`src/rtl/ff_conv_pkg.sv`:
```
// Shared flip-flop conversion codes: JK excitation pairs {J,K} and SR pairs {S,R}.
package ff_conv_pkg;

   typedef enum logic [1:0] {
      JK_HOLD   = 2'b00,
      JK_RESET  = 2'b01,
      JK_SET    = 2'b10,
      JK_TOGGLE = 2'b11
   } jk_code_t;

   typedef enum logic [1:0] {
      SR_HOLD    = 2'b00,
      SR_RESET   = 2'b01,
      SR_SET     = 2'b10,
      SR_ILLEGAL = 2'b11
   } sr_code_t;

endpackage

```
`src/rtl/jk_using_sr.sv`:
```
// One JK flip-flop cell built on an SR storage element; S = J & ~Q and R = K & Q
// can never both be 1, which makes the JK toggle case legal on the SR core.
module jk_using_sr
   import ff_conv_pkg::*;
(
   input  logic clk,
   input  logic rst,
   input  logic j,
   input  logic k,
   input  logic init_val,
   output logic q
);

   logic     s;
   logic     r;
   sr_code_t sr;

   assign s  = j & ~q;
   assign r  = k & q;
   assign sr = sr_code_t'({s, r});

   always_ff @(posedge clk or negedge rst) begin
      if (!rst) begin
         q <= init_val;
      end else begin
         case (sr)
            SR_SET:   q <= 1'b1;
            SR_RESET: q <= 1'b0;
            default:  q <= q;
         endcase
      end
   end

   // Simulation-only guard on the SR core inputs.
   a_sr_legal : assert property (@(posedge clk) disable iff (!rst) sr != SR_ILLEGAL)
      else $error("jk_using_sr: SR illegal, S=R=1 at clock edge");

endmodule

```
`src/rtl/jk_sr_counter.sv`:
```
// Up/down counter whose state bits are JK cells built from SR flip-flops.
// Define JK_SR_COUNTER_SATURATE_EN to saturate at the limits instead of wrapping.
module jk_sr_counter
   import ff_conv_pkg::*;
#(
   parameter int unsigned WIDTH = 4,
   parameter int unsigned INIT  = 0
) (
   input  logic             clk,
   input  logic             rst,
   input  logic             en,
   input  logic             up,
   input  logic             load,
   input  logic [WIDTH-1:0] d,
   output logic [WIDTH-1:0] q,
   output logic             tc,
   output logic             wrap
);

   localparam logic [WIDTH-1:0] INIT_V = WIDTH'(INIT);

   logic [WIDTH-1:0] t;
   logic [WIDTH-1:0] j;
   logic [WIDTH-1:0] k;
   logic             at_limit;
   logic             count;
   jk_code_t         jk [WIDTH];

   assign at_limit = up ? (&q) : ~(|q);
   assign tc       = en & ~load & at_limit;

`ifdef JK_SR_COUNTER_SATURATE_EN
   assign count = en & ~at_limit;
`else
   assign count = en;
`endif

   // Ripple toggle chain: a bit toggles when all lower bits are 1 (up) or 0 (down).
   always_comb begin
      t    = '0;
      t[0] = 1'b1;
      for (int unsigned i = 1; i < WIDTH; i++) begin
         t[i] = t[i-1] & (up ? q[i-1] : ~q[i-1]);
      end
   end

   always_comb begin
      j = '0;
      k = '0;
      for (int unsigned i = 0; i < WIDTH; i++) begin
         jk[i] = JK_HOLD;
         if (load) begin
            jk[i] = d[i] ? JK_SET : JK_RESET;
         end else if (count) begin
            jk[i] = t[i] ? JK_TOGGLE : JK_HOLD;
         end
         j[i] = jk[i][1];
         k[i] = jk[i][0];
      end
   end

   for (genvar g = 0; g < WIDTH; g++) begin : g_cell
      jk_using_sr u_cell (
         .clk      (clk),
         .rst      (rst),
         .j        (j[g]),
         .k        (k[g]),
         .init_val (INIT_V[g]),
         .q        (q[g])
      );
   end

   always_ff @(posedge clk or negedge rst) begin
      if (!rst) begin
         wrap <= 1'b0;
      end else begin
`ifdef JK_SR_COUNTER_SATURATE_EN
         wrap <= 1'b0;
`else
         wrap <= tc;
`endif
      end
   end

endmodule
```
`config.mk`:
```
export PLATFORM = ihp-sg13g2
export DESIGN_NAME = jk_sr_counter
export DESIGN_NICKNAME = d
export VERILOG_FILES = /design/src/rtl/ff_conv_pkg.sv /design/src/rtl/jk_using_sr.sv /design/src/rtl/jk_sr_counter.sv
export SDC_FILE = /design/constraint.sdc
export NUM_CORES = 1
export LEC_CHECK = 0
export BUFFER_PORTS_ARGS = -buffer_cell sg13g2_buf_4
export CORE_AREA = 22 22 85 88
export DETAILED_ROUTE_END_ITERATION = 16
export DIE_AREA = 0 0 107 110
export GPL_TIMING_DRIVEN = 0
export HOLD_SLACK_MARGIN = 0.03
export REMOVE_ABC_BUFFERS = 1
export SYNTH_ARGS = -nofsm -noshare
export SYNTH_HDL_FRONTEND = slang
export SYNTH_SLANG_ARGS = --single-unit
```
`constraint.sdc`:
```
create_clock -name clk -period 0.88 [get_ports clk]
set_clock_uncertainty 0.1 [all_clocks]
set_input_delay 0.132 -clock clk [delete_from_list [all_inputs] [get_ports clk]]
set_output_delay 0.132 -clock clk [all_outputs]
set_load 0.05 [all_outputs]
```
## Word level (Yosys, flattened, before mapping)

Cells that the tools add are included.

| operators by class | value |
|---|---|
| equal/unequal tests | 8 |
| bitwise logic cells | 18 |
| reduce and logical (&&, ||, !) cells | 6 |
| muxes and demuxes | 23 |

Operators by type and width:

| cell | number |
|---|---|
| 2-to-1 mux 2 bit | 15 |
| bitwise AND 1 bit | 12 |
| equality test 2 x 1 -> 1 bit (second input constant) | 4 |
| equality test 2 bit (second input constant) | 4 |
| case mux 1 bit (2 select lines) | 4 |
| nonzero test 2 bit | 4 |
| NOT 1 bit | 6 |
| 2-to-1 mux 1 bit | 4 |
| AND reduction 4 bit | 1 |
| OR reduction 4 bit | 1 |

| storage, ports and cells | value |
|---|---|
| register bits | 5 |
| input bits | 9 |
| output and inout bits | 6 |
| logic and storage cells | 60 |

## Depth between registers and ports, before layout

Gate-level depths: netlist of the first run.

| logic depth | value |
|---|---|
| depth in word-level cells | 10 |
| mapped depth | 4 |
| mapped depth without buffers | 3 |

## Least setup slack after synthesis of the first run

No wires, ideal clock.

| timing | value |
|---|---|
| path kind | reg-to-reg |
| from | register g_cell[0].u_cell.q |
| to | register wrap |
| setup time | 254 ps |
| required time | 526 ps |
| path slack | -271 ps |
| cell stages (with the launch flop) | 4 |
| clock period less this slack | 1151 ps |
| path buffers | 0 |
| arrival time | 796 ps |
| cells stage by stage | dfrbpq_1 -> nor4_1 -> nand2_1 -> a21oi_1 |

| between the ends | value |
|---|---|
| cells in the longest elaborated chain, start to end | 4 |
| elaborated cells on any way between the ends | 5 |
| those cells by class | 1 x mux; 2 x bitwise; 2 x reduce/logical |

Ends and longest elaborated chain:

| what | RTL line | RTL |
|---|---|---|
| start, declared | jk_using_sr.sv:11 | `output logic q` |
| start signal, assigned | jk_using_sr.sv:24 | `q <= init_val;` |
| start signal, assigned | jk_using_sr.sv:29 | `default: q <= q;` |
| OR reduction 4 bit | jk_sr_counter.sv:29 | `assign at_limit = up ? (&q) : ~(\|q);` |
| NOT 1 bit | jk_sr_counter.sv:29 |  |
| 2-to-1 mux 1 bit * | jk_sr_counter.sv:29 |  |
| bitwise AND 1 bit * | jk_sr_counter.sv:30 | `assign tc = en & ~load & at_limit;` |
| net tc | jk_sr_counter.sv:16 | `output logic tc,` |
| end signal, assigned | jk_sr_counter.sv:80 | `wrap <= tc;` |
| end, declared | jk_sr_counter.sv:17 | `output logic wrap` |

Mark *: on every way through the listed nets, which the timed path passes. The rest lies on a longest branch.
A chain may end at the register's enable or synchronous reset.

## Final worst setup path of the first run

| timing | value |
|---|---|
| from | register g_cell[0].u_cell.q |
| to | output port tc |

| between the ends | value |
|---|---|
| cells in the longest elaborated chain, start to end | 4 |
| elaborated cells on any way between the ends | 5 |
| those cells by class | 1 x mux; 2 x bitwise; 2 x reduce/logical |

Ends and longest elaborated chain:

| what | RTL line |
|---|---|
| OR reduction 4 bit | jk_sr_counter.sv:29 |
| NOT 1 bit | jk_sr_counter.sv:29 |
| 2-to-1 mux 1 bit * | jk_sr_counter.sv:29 |
| bitwise AND 1 bit * | jk_sr_counter.sv:30 |
| end, declared | jk_sr_counter.sv:16 |

Every way passes the cells marked *; elsewhere a longest branch is shown, timed or not.

==> results of run 1 <==
sequential cells by signal, summed over array words and instances, names as in the netlist:
| name | cells |
|---|---|
| g_cell.u_cell.q | 4 |
| wrap | 1 |
per-stage QoR:
stage / setup TNS [ns] / cell area (um2) / hold slack (ns) / cells
floorplan: -1.11 / 543 / 0.113 / 35
global placement: -0.240 / 746 / 0.208 / 49
detailed placement: -0.262 / 753 / 0.211 / 50
CTS: -0.241 / 882 / 0.0633 / 63
global route: -0.522 / 882 / 0.0728 / 63
finish: -0.279 / 882 / 0.0646 / 63
kinds of logic (layout without fill, tap and decap cells):
logic type                Yosys count  count (layout)  synth area share, %
xor gates and xnor gates            2               2                 4.95
buffers and inverters               7              30                 9.29
and+or+nand+nor                    17              17                 25.4
muxes                               2               2                 6.19
DFF                                 5               5                 41.8
AOI/OAI and AO/OA                   7               7                 12.4
layer usage:
metal | vias to the layer above | global-route usage, % | part of all wire [%]
Metal1 | 182 | - | -
Metal2 | 149 | 4.70 | 51
Metal3 | 4 | 3.22 | 49
Metal4 | 0 | 0 | 0.67
Metal5 | - | 0 | 0
final cells by class:
cell class                      count  area, um2
Timing Repair Buffer               24        285
Clock buffer                        3       27.2
Clock inverter                      1       5.44
Fill cell                         297       3160
Multi-Input combinational cell     28        303
Inverter                            2       10.9
Sequential cell                     5        250
timing repair:
item                       CTS  global route
setup endpoints to repair    3             4
pin swaps                    2             2
setup buffers                9             0
hold buffers                 0             0
gates resized for setup      6             0
placed cells by master, fill, tap and decap left out:
master,netlist,routed
buf_4,1,13
buf_1,4,10
nand2_1,6,6
inv_1,2,3
nand3_1,3,3
o21ai_1,3,3
buf_2,0,3
dfrbpq_2,0,3
or2_1,2,2
nand2b_1,2,2
xnor2_1,2,2
mux2_1,2,2
dfrbpq_1,5,2
nand4_1,1,1
nor4_2,0,1
a21oi_2,0,1
a21o_1,1,1
nor2_1,1,1
or3_1,1,1
a21oi_1,2,1
a221oi_1,1,1
buf_8,0,1
cells in the mapped netlist:
library cell	instances
nand2b_1	2
buf_4	1
buf_1	4
or3_1	1
mux2_1	2
xnor2_1	2
nor2_1	1
inv_1	2
nand3_1	3
dfrbpq_1	5
nand4_1	1
nand2_1	6
nor4_1	1
a21o_1	1
a21oi_1	2
o21ai_1	3
or2_1	2
a221oi_1	1
critical path: cells and delay by family, from the launching register on:
| kind | cells | cell delay [ns] |
|---|---|---|
| buffers and inverters | 1 | 0.11 |
| flip-flops | 1 | 0.21 |
| AO/OA/AOI/OAI | 1 | 0.08 |
| AND/OR/NAND/NOR | 2 | 0.24 |
worst paths after layout:
kind,startpoint,endpoint,slack (ns),cells past startpoint
min reg2reg,g_cell[2].u_cell.q,wrap,0.29,3
max,g_cell[0].u_cell.q,tc,-0.13,4
min,d[0],g_cell[0].u_cell.q,0.06,3
min in group asynchronous,rst,wrap,0.08,1
max in group asynchronous,rst,g_cell[1].u_cell.q,0.57,1
max reg2reg,g_cell[1].u_cell.q,g_cell[3].u_cell.q,-0.11,4
power by group:
part,internal (mW),switching [mW],total [mW]
clock network,0.0702,0.0555,0.126
logic,0.0838,0.0986,0.182
registers,0.338,0.0152,0.353
total,0.492,0.169,0.661
==> flow_metrics.env, run 1 <==
export IMPL_maxCapViolCount=0
export IMPL_critPathLaunchType="flip-flop"
export IMPL_max_clock_freq_mhz=991
export IMPL_p_per_area_nw_per_um2=750
export IMPL_status="finished with violations"
export IMPL_cts_root_buffer="buf_2"
export IMPL_diodes=0
export IMPL_route_vias_total=335
export IMPL_initial_util_pct=14.5
export IMPL_clkTransAtPathRegs_ns=0.03
export IMPL_dieWidth_um=107
export IMPL_period_needed_ns=1.01
export IMPL_placementRows=17
export IMPL_detail_route_iter0_violations=17
export IMPL_grt_remaining_overflow=0
export IMPL_synth_lib_cells_used_distinct=18
export IMPL_ys_seq_elements=5
export IMPL_netlist_instances=40
export IMPL_dp_slack_ns=-0.127
export IMPL_vdd_ir_drop_worst_mv=1.65
export IMPL_yosysTopAreaCellShare_pct=41.8
export IMPL_synth_largest_area_cell="dfrbpq_1"
export IMPL_remaining_drc_errors=0
export IMPL_timing_final_ws_setup_ns=-0.129
export IMPL_routed_wirelength_mm=1.49
export IMPL_clock_latency_ns=0.14
export IMPL_dp_final_hpwl_mm=1.18
export IMPL_fp_dieH_um=110
export IMPL_core_area_um2=4040
export IMPL_rsz0062_at_grt="true"
export IMPL_tap_cells=0
export IMPL_place_port_buffers=14
export IMPL_area_growth_pct=50.5
export IMPL_static_leakage_power_nw=201
export IMPL_part_of_the_yosys_area_used_for_sequential_elements_pct=41.8
export IMPL_dr_pass1_iters=3
export IMPL_hold_violations=0
export IMPL_grt_antenna_before_repair=0
export IMPL_min_period_over_period_pct=115
export IMPL_synth_area_per_cell_um2=14.7
export IMPL_maxSlewViolCount=0
export IMPL_die_area_um2=11800
export IMPL_gpl_final_weighted_congestion=0.492
export IMPL_wl_metal3_um=724
export IMPL_post_route_cells_drive_above_1_share_pct=34.9
export IMPL_setup_violations=3
export IMPL_wire_length_of_the_first_global_routing_pass_mm=2.34
export IMPL_ioPinCount=15
export IMPL_drv_fanout=0
export IMPL_kind_of_end_point_of_the_critical_path="output port"
export IMPL_maximum_number_of_pins_on_one_net_before_global_route_repair=9
export IMPL_worstPathArrival_ns=0.78
export IMPL_critPathMaxStageDelay_ns=0.21
export IMPL_first_global_vias=377
export IMPL_grt_use_total_pct=1.94
export IMPL_netlist_area_um2=586
export IMPL_htree_num_levels=1
export IMPL_routedWlPerCell_um=23.6
export IMPL_antenna_violating_nets_post_route=0
export IMPL_report_power_total_uw=661
export IMPL_cts_max_path_buffers=2
export IMPL_ys_warn_count=1
export IMPL_worst_setup_path_class="flip-flop to output port"
export IMPL_wl_metal4_um=10
export IMPL_cp_required_ns=0.65
export IMPL_holdCritPathClass="primary input to flip-flop"
export IMPL_violations_in_the_final_reports="negative setup slack"
export IMPL_max_fanout_on_critical_path=6
export IMPL_worstPathCellList="nand4_1, or2_1, a21oi_2, buf_8"
export IMPL_worst_pin_slew_ns=0.143
export IMPL_final_nets=73
export IMPL_cts_made_buffers=3
export IMPL_utilization_pct=21.8
export IMPL_numClockSinks=5
export IMPL_cts_tree="done"
export IMPL_drt_metal2_wl_um=753
export IMPL_worst_path_max_delay_cell="dfrbpq_2"
export IMPL_detail_route_vias_per_cell=5.32
export IMPL_synth_area_top_cells="dfrbpq_1 (42%), nand2_1 (7.4%), mux2_1 (6.2%), buf_1 (5.0%), xnor2_1 (5.0%)"
export IMPL_max_slew_margin_rel_pct=94.3
Note: power is estimated with default switching activity, not from simulation.
==> run 2, diff against run 1 <==
==> constraint.sdc (replaced) <==
create_clock -name clk -period 0.88 [get_ports clk]
set_clock_uncertainty 0.1 [all_clocks]
set_input_delay 0.044 -clock clk [delete_from_list [all_inputs] [get_ports clk]]
set_output_delay 0.044 -clock clk [all_outputs]
set_load 0.05 [all_outputs]
==> run 2 against run 1 <==
  * The flow still finishes with violations (negative setup slack)
  * Clock power barely moved
  * Flip-flop and latch count did not move
  * Combinational power rose by 3%
  * Sequential power rose by 1%
  * Clock-buffer cell count did not move
  * Critical path type is now flip-flop to flip-flop
==> flow_metrics.env, run 2 (synthesis results as in run 1) <==
export IMPL_min_to="g_cell[0].u_cell.q"
export IMPL_layout_common_cells="buf_4 (13), buf_1 (9), nand2_1 (6)"
export IMPL_cts_root_buffer="buf_2"
export IMPL_maximum_number_of_pins_on_one_net_before_global_route_repair=9
export IMPL_placed_area_um2=753
export IMPL_grt_use_total_pct=1.99
export IMPL_clock_power_share_pct=18.9
export IMPL_critPathLaunchType="flip-flop"
export IMPL_final_nets=76
export IMPL_holdCritPathClass="primary input to flip-flop"
export IMPL_detail_route_vias_per_cell=5.17
export IMPL_routedWlPerCell_um=23.2
export IMPL_finish_instance_area_um2=940
export IMPL_vdd_ir_drop_worst_mv=1.68
export IMPL_die_area_um2=11800
export IMPL_htree_num_levels=1
export IMPL_summed_negative_setup_slack_over_all_endpoints_ns=-0.185
export IMPL_clock_latency_ns=0.14
export IMPL_first_global_vias=377
export IMPL_max_fanout_on_critical_path=6
export IMPL_fp_dieH_um=110
export IMPL_regMostFlops="g_cell.u_cell.q"
export IMPL_route_vias_total=341
export IMPL_drt_metal2_wl_um=792
export IMPL_timing_hold_worst_start="en"
export IMPL_grt_antenna_before_repair=0
export IMPL_ioPinCount=15
export IMPL_n_fill_cell=293
export IMPL_violations_in_the_final_reports="negative setup slack"
export IMPL_maxCapViolCount=0
export IMPL_period_needed_ns=0.952
export IMPL_start_of_the_worst_register_to_register_path="g_cell[0].u_cell.q"
export IMPL_dieWidth_um=107
export IMPL_diodes=0
export IMPL_wl_metal3_um=717
export IMPL_place_port_buffers=14
export IMPL_drv_fanout=0
export IMPL_detail_route_iter0_violations=27
export IMPL_setup_violations=3
export IMPL_combPwrFrac_pct=27.9
export IMPL_layout_cells_most_common="buf_4"
export IMPL_hold_violations=0
export IMPL_placementRows=17
export IMPL_min_delay_path_depth=3
export IMPL_timing_reg2reg_setup_slack_ns=-0.07
export IMPL_static_leakage_power_nw=199
export IMPL_max_slew_margin_rel_pct=94.1
export IMPL_worst_pin_slew_ns=0.147
export IMPL_remaining_drc_errors=0
export IMPL_min_period_over_period_pct=108
export IMPL_cts_made_buffers=3
export IMPL_power_frac_seq_pct=53.2
export IMPL_rsz0062_at_grt="true"
export IMPL_reg2reg_to="g_cell[3].u_cell.q"
export IMPL_cp_required_ns=0.81
export IMPL_worstPathArrival_ns=0.88
export IMPL_power_report_internal_total_uw=499
export IMPL_post_place_cells=50
export IMPL_cts_tree="done"
export IMPL_dr_pass1_iters=4
export IMPL_rr_worst_depth=3
export IMPL_largest_registers="g_cell.u_cell.q (4), wrap (1)"
export IMPL_dp_final_hpwl_mm=1.18
export IMPL_swShare_pct=25.5
export IMPL_worst_setup_path_class="flip-flop to flip-flop"
export IMPL_routed_wirelength_mm=1.53
export IMPL_kind_of_end_point_of_the_critical_path="flip-flop"
export IMPL_timing_final_ws_setup_ns=-0.0718
export IMPL_post_route_cells_drive_above_1_share_pct=33.3
export IMPL_core_area_um2=4040
export IMPL_max_clock_freq_mhz=1050
export IMPL_status="finished with violations"
export IMPL_utilization_pct=23.3
export IMPL_tap_cells=0
export IMPL_maxSlewViolCount=0
export IMPL_wl_metal4_um=23
export IMPL_netSwitchingPower_uw=171
export IMPL_numClockSinks=5
export IMPL_area_growth_pct=60.4
export IMPL_grt_remaining_overflow=0
export IMPL_gpl_final_weighted_congestion=0.492
export IMPL_wire_length_of_the_first_global_routing_pass_mm=2.38
export IMPL_cts_max_path_buffers=2
export IMPL_largest_register_ffs=4
export IMPL_finish_cell_count_without_fillers=66
export IMPL_clkTransAtPathRegs_ns=0.04
export IMPL_antenna_violating_nets_post_route=0
export IMPL_initial_util_pct=14.5
export IMPL_p_per_area_nw_per_um2=713
-- run 2: changes by cell type in the layout (fill, tap and decap cells not counted), sizes merged --
cell / change
dlygate4sd3: +4
buf: -1
-- run 2: timing repair --
item                                    4_1_cts  5_1_grt
gates resized for setup                       6        0
setup buffers                                 8        0
endpoints found under the setup margin        3        4
hold buffers                                  4        0
pin swaps                                     2        1
endpoints found under the hold margin         7        0
-- run 2: how the worst max path moves through the flow --
stage	start	endpoint	slack, ns	depth (start not counted)
6_report	g_cell[0].u_cell.q	g_cell[3].u_cell.q	-0.07	3
5_1_grt	g_cell[0].u_cell.q	tc	-0.15	4
4_1_cts	g_cell[2].u_cell.q	tc	-0.05	4
3_5_place_dp	g_cell[0].u_cell.q	g_cell[3].u_cell.q	-0.13	3
3_3_place_gp	g_cell[0].u_cell.q	g_cell[3].u_cell.q	-0.12	3
2_1_floorplan	g_cell[1].u_cell.q	wrap	-0.44	3
-- run 2: stage by stage --
step | power, mW | setup WS, ns | hold WS (ns)
after detailed placement | 0.508 | -0.127 | 0.123
after global routing | 0.703 | -0.150 | 0.0332
after floorplan | 0.434 | -0.435 | 0.0249
final | 0.670 | -0.0718 | 0.0285
after global placement | 0.501 | -0.116 | 0.120
after CTS | 0.672 | -0.0546 | 0.0307
-- run 2: layout make-up --
class | instances | area, um2 | area share, %
repair buffers | 27 | 343 | 36.5
clock buffers | 3 | 27.2 | 2.90
inverters | 2 | 10.9 | 1.16
multi-input cells | 28 | 303 | 32.2
flip-flops and latches | 5 | 250 | 26.6
clock inverters | 1 | 5.44 | 0.579
-- run 2: worst max-delay path, cell delays in order (launching register included) --
cell and delay [ns]:
dfrbpq_2 0.21, or3_1 0.17, a221oi_1 0.17, mux2_1 0.19
-- run 2: per-layer routing --
metal / GRT usage [%] / up-vias / part of all wire, %
Metal5: 0 / - / 0
Metal4: 0 / 0 / 1.5
Metal3: 3.22 / 4 / 47
Metal2: 4.90 / 149 / 52
Metal1: - / 188 / -
-- run 2: power groups by stage --
| stage | Sequential [mW] | Combinational [mW] | Clock (mW) |
|---|---|---|---|
| 5_1_grt | 0.360 | 0.200 | 0.143 |
| 6_report | 0.357 | 0.187 | 0.127 |
| 2_1_floorplan | 0.390 | 0.0442 | 0 |
| 4_1_cts | 0.356 | 0.187 | 0.129 |
| 3_3_place_gp | 0.357 | 0.144 | 0 |
| 3_5_place_dp | 0.358 | 0.150 | 0 |
==> run 3, diff against run 2 <==
Settings changed: ABC_AREA set to 1.
==> run 3 against run 2 <==
  * Critical path type is now flip-flop to output port
  * Routed wire length decreased by 8.9%
  * Non-clock buffer count down 6
  * Critical path depth increased by 2
  * Die area unchanged
  * Synthesized area fell by 0.93%
  * Worst setup slack got worse by 0.038 ns
  * Hold slack better by 0.014 ns
  * The run still ends with negative setup slack unresolved
  * Synthesized cell count is 10% higher
  * Critical endpoint is now tc
  * Core utilization shrank 0.99 points
==> flow_metrics.env, run 3 <==
export IMPL_routed_wirelength_mm=1.40
export IMPL_critPathMaxStageDelay_ns=0.20
export IMPL_area_growth_pct=55.0
export IMPL_report_power_total_uw=662
export IMPL_maximum_number_of_pins_on_one_net_before_global_route_repair=9
export IMPL_placementRows=17
export IMPL_antenna_violating_nets_post_route=0
export IMPL_netlist_instances=44
export IMPL_metal3_usage_pct=3.69
export IMPL_fp_dieH_um=110
export IMPL_finish_cell_count_without_fillers=65
export IMPL_cts_tree="done"
export IMPL_critPathLaunchType="flip-flop"
export IMPL_place_port_buffers=14
export IMPL_routedWlPerCell_um=21.5
export IMPL_route_vias_total=342
export IMPL_synth_area_per_cell_um2=13.2
export IMPL_dr_pass1_iters=4
export IMPL_synth_largest_area_cell="dfrbpq_1"
export IMPL_part_of_the_yosys_area_used_for_sequential_elements_pct=42.2
export IMPL_static_leakage_power_nw=202
export IMPL_post_place_cells=54
export IMPL_gpl_final_weighted_congestion=0.508
export IMPL_wl_metal3_um=802
export IMPL_clock_latency_ns=0.14
export IMPL_cp_top_family="simple AND/OR/NAND/NOR gates"
export IMPL_min_period_over_period_pct=112
export IMPL_violations_in_the_final_reports="negative setup slack"
export IMPL_worst_setup_path_class="flip-flop to output port"
export IMPL_vdd_ir_drop_worst_mv=2.60
export IMPL_grt_antenna_before_repair=0
export IMPL_tap_cells=0
export IMPL_yosysTopAreaCellShare_pct=42.2
export IMPL_placed_area_um2=755
export IMPL_swShare_pct=26.5
export IMPL_htree_num_levels=1
export IMPL_gr_usage_metal4_pct=0
export IMPL_finish_instance_area_um2=900
export IMPL_remaining_drc_errors=0
export IMPL_holdCritPathClass="primary input to flip-flop"
export IMPL_worst_path_max_delay_cell="dfrbpq_2"
export IMPL_grt_remaining_overflow=0
export IMPL_critical_path_buf_inv_count=1
export IMPL_layout_common_cells="buf_4 (13), inv_1 (5), a21oi_1 (5), nand2_1 (5)"
export IMPL_ys_seq_elements=5
export IMPL_dp_final_hpwl_mm=1.12
export IMPL_largest_register_ffs=4
export IMPL_fin_worst_hold_slack_ns=0.0426
export IMPL_detail_route_iter0_violations=18
export IMPL_setup_violations=1
export IMPL_worst_pin_slew_ns=0.130
export IMPL_cts_root_buffer="buf_2"
export IMPL_power_report_internal_total_uw=487
export IMPL_clkTransAtPathRegs_ns=0.03
export IMPL_dieWidth_um=107
export IMPL_cp_required_ns=0.74
export IMPL_worstPathArrival_ns=0.85
export IMPL_grt_use_total_pct=1.90
export IMPL_post_route_cells_drive_above_1_share_pct=41.5
export IMPL_period_needed_ns=0.989
export IMPL_regMostFlops="g_cell.u_cell.q"
export IMPL_max_slew_margin_rel_pct=94.8
export IMPL_synth_lib_cells_used_distinct=17
export IMPL_core_area_um2=4040
export IMPL_largest_registers="g_cell.u_cell.q (4), wrap (1)"
export IMPL_ys_dominant_reg_cell="dfrbpq_1"
export IMPL_drt_metal2_wl_um=584
export IMPL_numClockSinks=5
export IMPL_max_fanout_on_critical_path=4
export IMPL_timing_final_ws_setup_ns=-0.109
export IMPL_n_fill_cell=296
export IMPL_layout_cells_most_common="buf_4"
export IMPL_clock_power_share_pct=19.3
export IMPL_ys_warn_count=1
export IMPL_diodes=0
export IMPL_post_synth_most_frequent_cells="nand2_1 (6), a21oi_1 (5), dfrbpq_1 (5)"
export IMPL_drv_fanout=0
export IMPL_cts_made_buffers=3
export IMPL_hold_violations=0
export IMPL_max_clock_freq_mhz=1010
export IMPL_dominant_cell_by_count_in_the_synthesized_netlist="nand2_1"
export IMPL_first_global_vias=359
export IMPL_cts_max_path_buffers=2
export IMPL_p_per_area_nw_per_um2=736
export IMPL_utilization_pct=22.3
export IMPL_final_nets=75
export IMPL_detail_route_vias_per_cell=5.26
export IMPL_maxCapViolCount=0
export IMPL_die_area_um2=11800
export IMPL_wl_metal4_um=11
export IMPL_grt_use_metal2_pct=3.88
export IMPL_netlist_area_um2=581
export IMPL_initial_util_pct=14.4
export IMPL_netSwitchingPower_uw=176
export IMPL_grt_most_used_layer="Metal2"
export IMPL_wire_length_of_the_first_global_routing_pass_mm=2.19
export IMPL_combPwrFrac_pct=27.7
export IMPL_rsz0062_at_grt="true"
export IMPL_ioPinCount=15
export IMPL_synth_area_top_cells="dfrbpq_1 (42%), a21oi_1 (7.8%), nand2_1 (7.5%), buf_1 (5.0%), nor2_1 (5.0%)"
export IMPL_kind_of_end_point_of_the_critical_path="output port"
export IMPL_power_frac_seq_pct=53.0
export IMPL_worstPathCellList="nand3_1, nor3_1, a21oi_1, nor2b_2, buf_8"
export IMPL_maxSlewViolCount=0
export IMPL_status="finished with violations"
-- run 3: area by class of cell --
type | count | area [um2] | area share, %
sequential | 5 | 249 | 27.6
timing repair buffer | 21 | 301 | 33.5
clock buffer | 3 | 27.2 | 3.02
inverter | 5 | 32.7 | 3.63
clock inverter | 1 | 5.44 | 0.605
multi-input combinational | 30 | 285 | 31.7
-- run 3: routing by layer --
layer   vias up  share of wire, %
Metal4        0              0.79
Metal3        4                57
Metal1      186                 -
Metal2      152                42
Metal5        -                 0
-- run 3: what timing repair did --
item	4_1_cts	5_1_grt
endpoints found under the hold margin	6	1
endpoints found under the setup margin	2	4
hold buffers	4	1
resized for setup	4	3
pin swaps	1	2
setup buffers	2	1
-- run 3: cells by family (layout without fill, tap and decap cells) --
logic type                after synthesis  count (layout)  share of synthesized area [%]
AOI/OAI and AO/OA                       8               8                           12.5
DFF                                     5               5                           42.2
xor gates and xnor gates                2               2                           5.00
and+or+nand+nor                        20              20                           30.3
buffers and inverters                   9              30                           10.0
-- run 3: worst paths after layout --
| path | startpoint | endpoint | slack [ns] | cells past startpoint |
|---|---|---|---|---|
| max | g_cell[0].u_cell.q | tc | -0.11 | 5 |
| min | load | g_cell[0].u_cell.q | 0.04 | 4 |
| max reg2reg | g_cell[0].u_cell.q | g_cell[3].u_cell.q | 0.03 | 7 |
| min reg2reg | g_cell[1].u_cell.q | g_cell[1].u_cell.q | 0.20 | 1 |
| max in group asynchronous | rst | g_cell[3].u_cell.q | 0.29 | 2 |
| min in group asynchronous | rst | g_cell[2].u_cell.q | 0.37 | 2 |
-- run 3: worst reg2reg max path, stage delays in order, from the launching register on --
cell and delay [ns]:
dfrbpq_2 0.20, buf_2 0.09, nor2_2 0.07, nand2_2 0.06, nand2_2 0.05, nand3_1 0.07, nand2_1 0.05, nand2_1 0.05
-- run 3: stage by stage --
stage	setup TNS, ns	worst slack, ns
floorplan	-0.895	-0.482
global placement	-0.0585	-0.0585
detailed placement	-0.0578	-0.0578
CTS	-0.0941	-0.0941
global route	-0.216	-0.182
finish	-0.109	-0.109
-- run 3: power groups by stage --
stage	Sequential [mW]	Clock (mW)	Combinational, mW
finish	0.351	0.128	0.183
global route	0.355	0.148	0.198
CTS	0.351	0.130	0.179
detailed placement	0.354	0	0.157
global placement	0.353	0	0.155
floorplan	0.388	0	0.0520
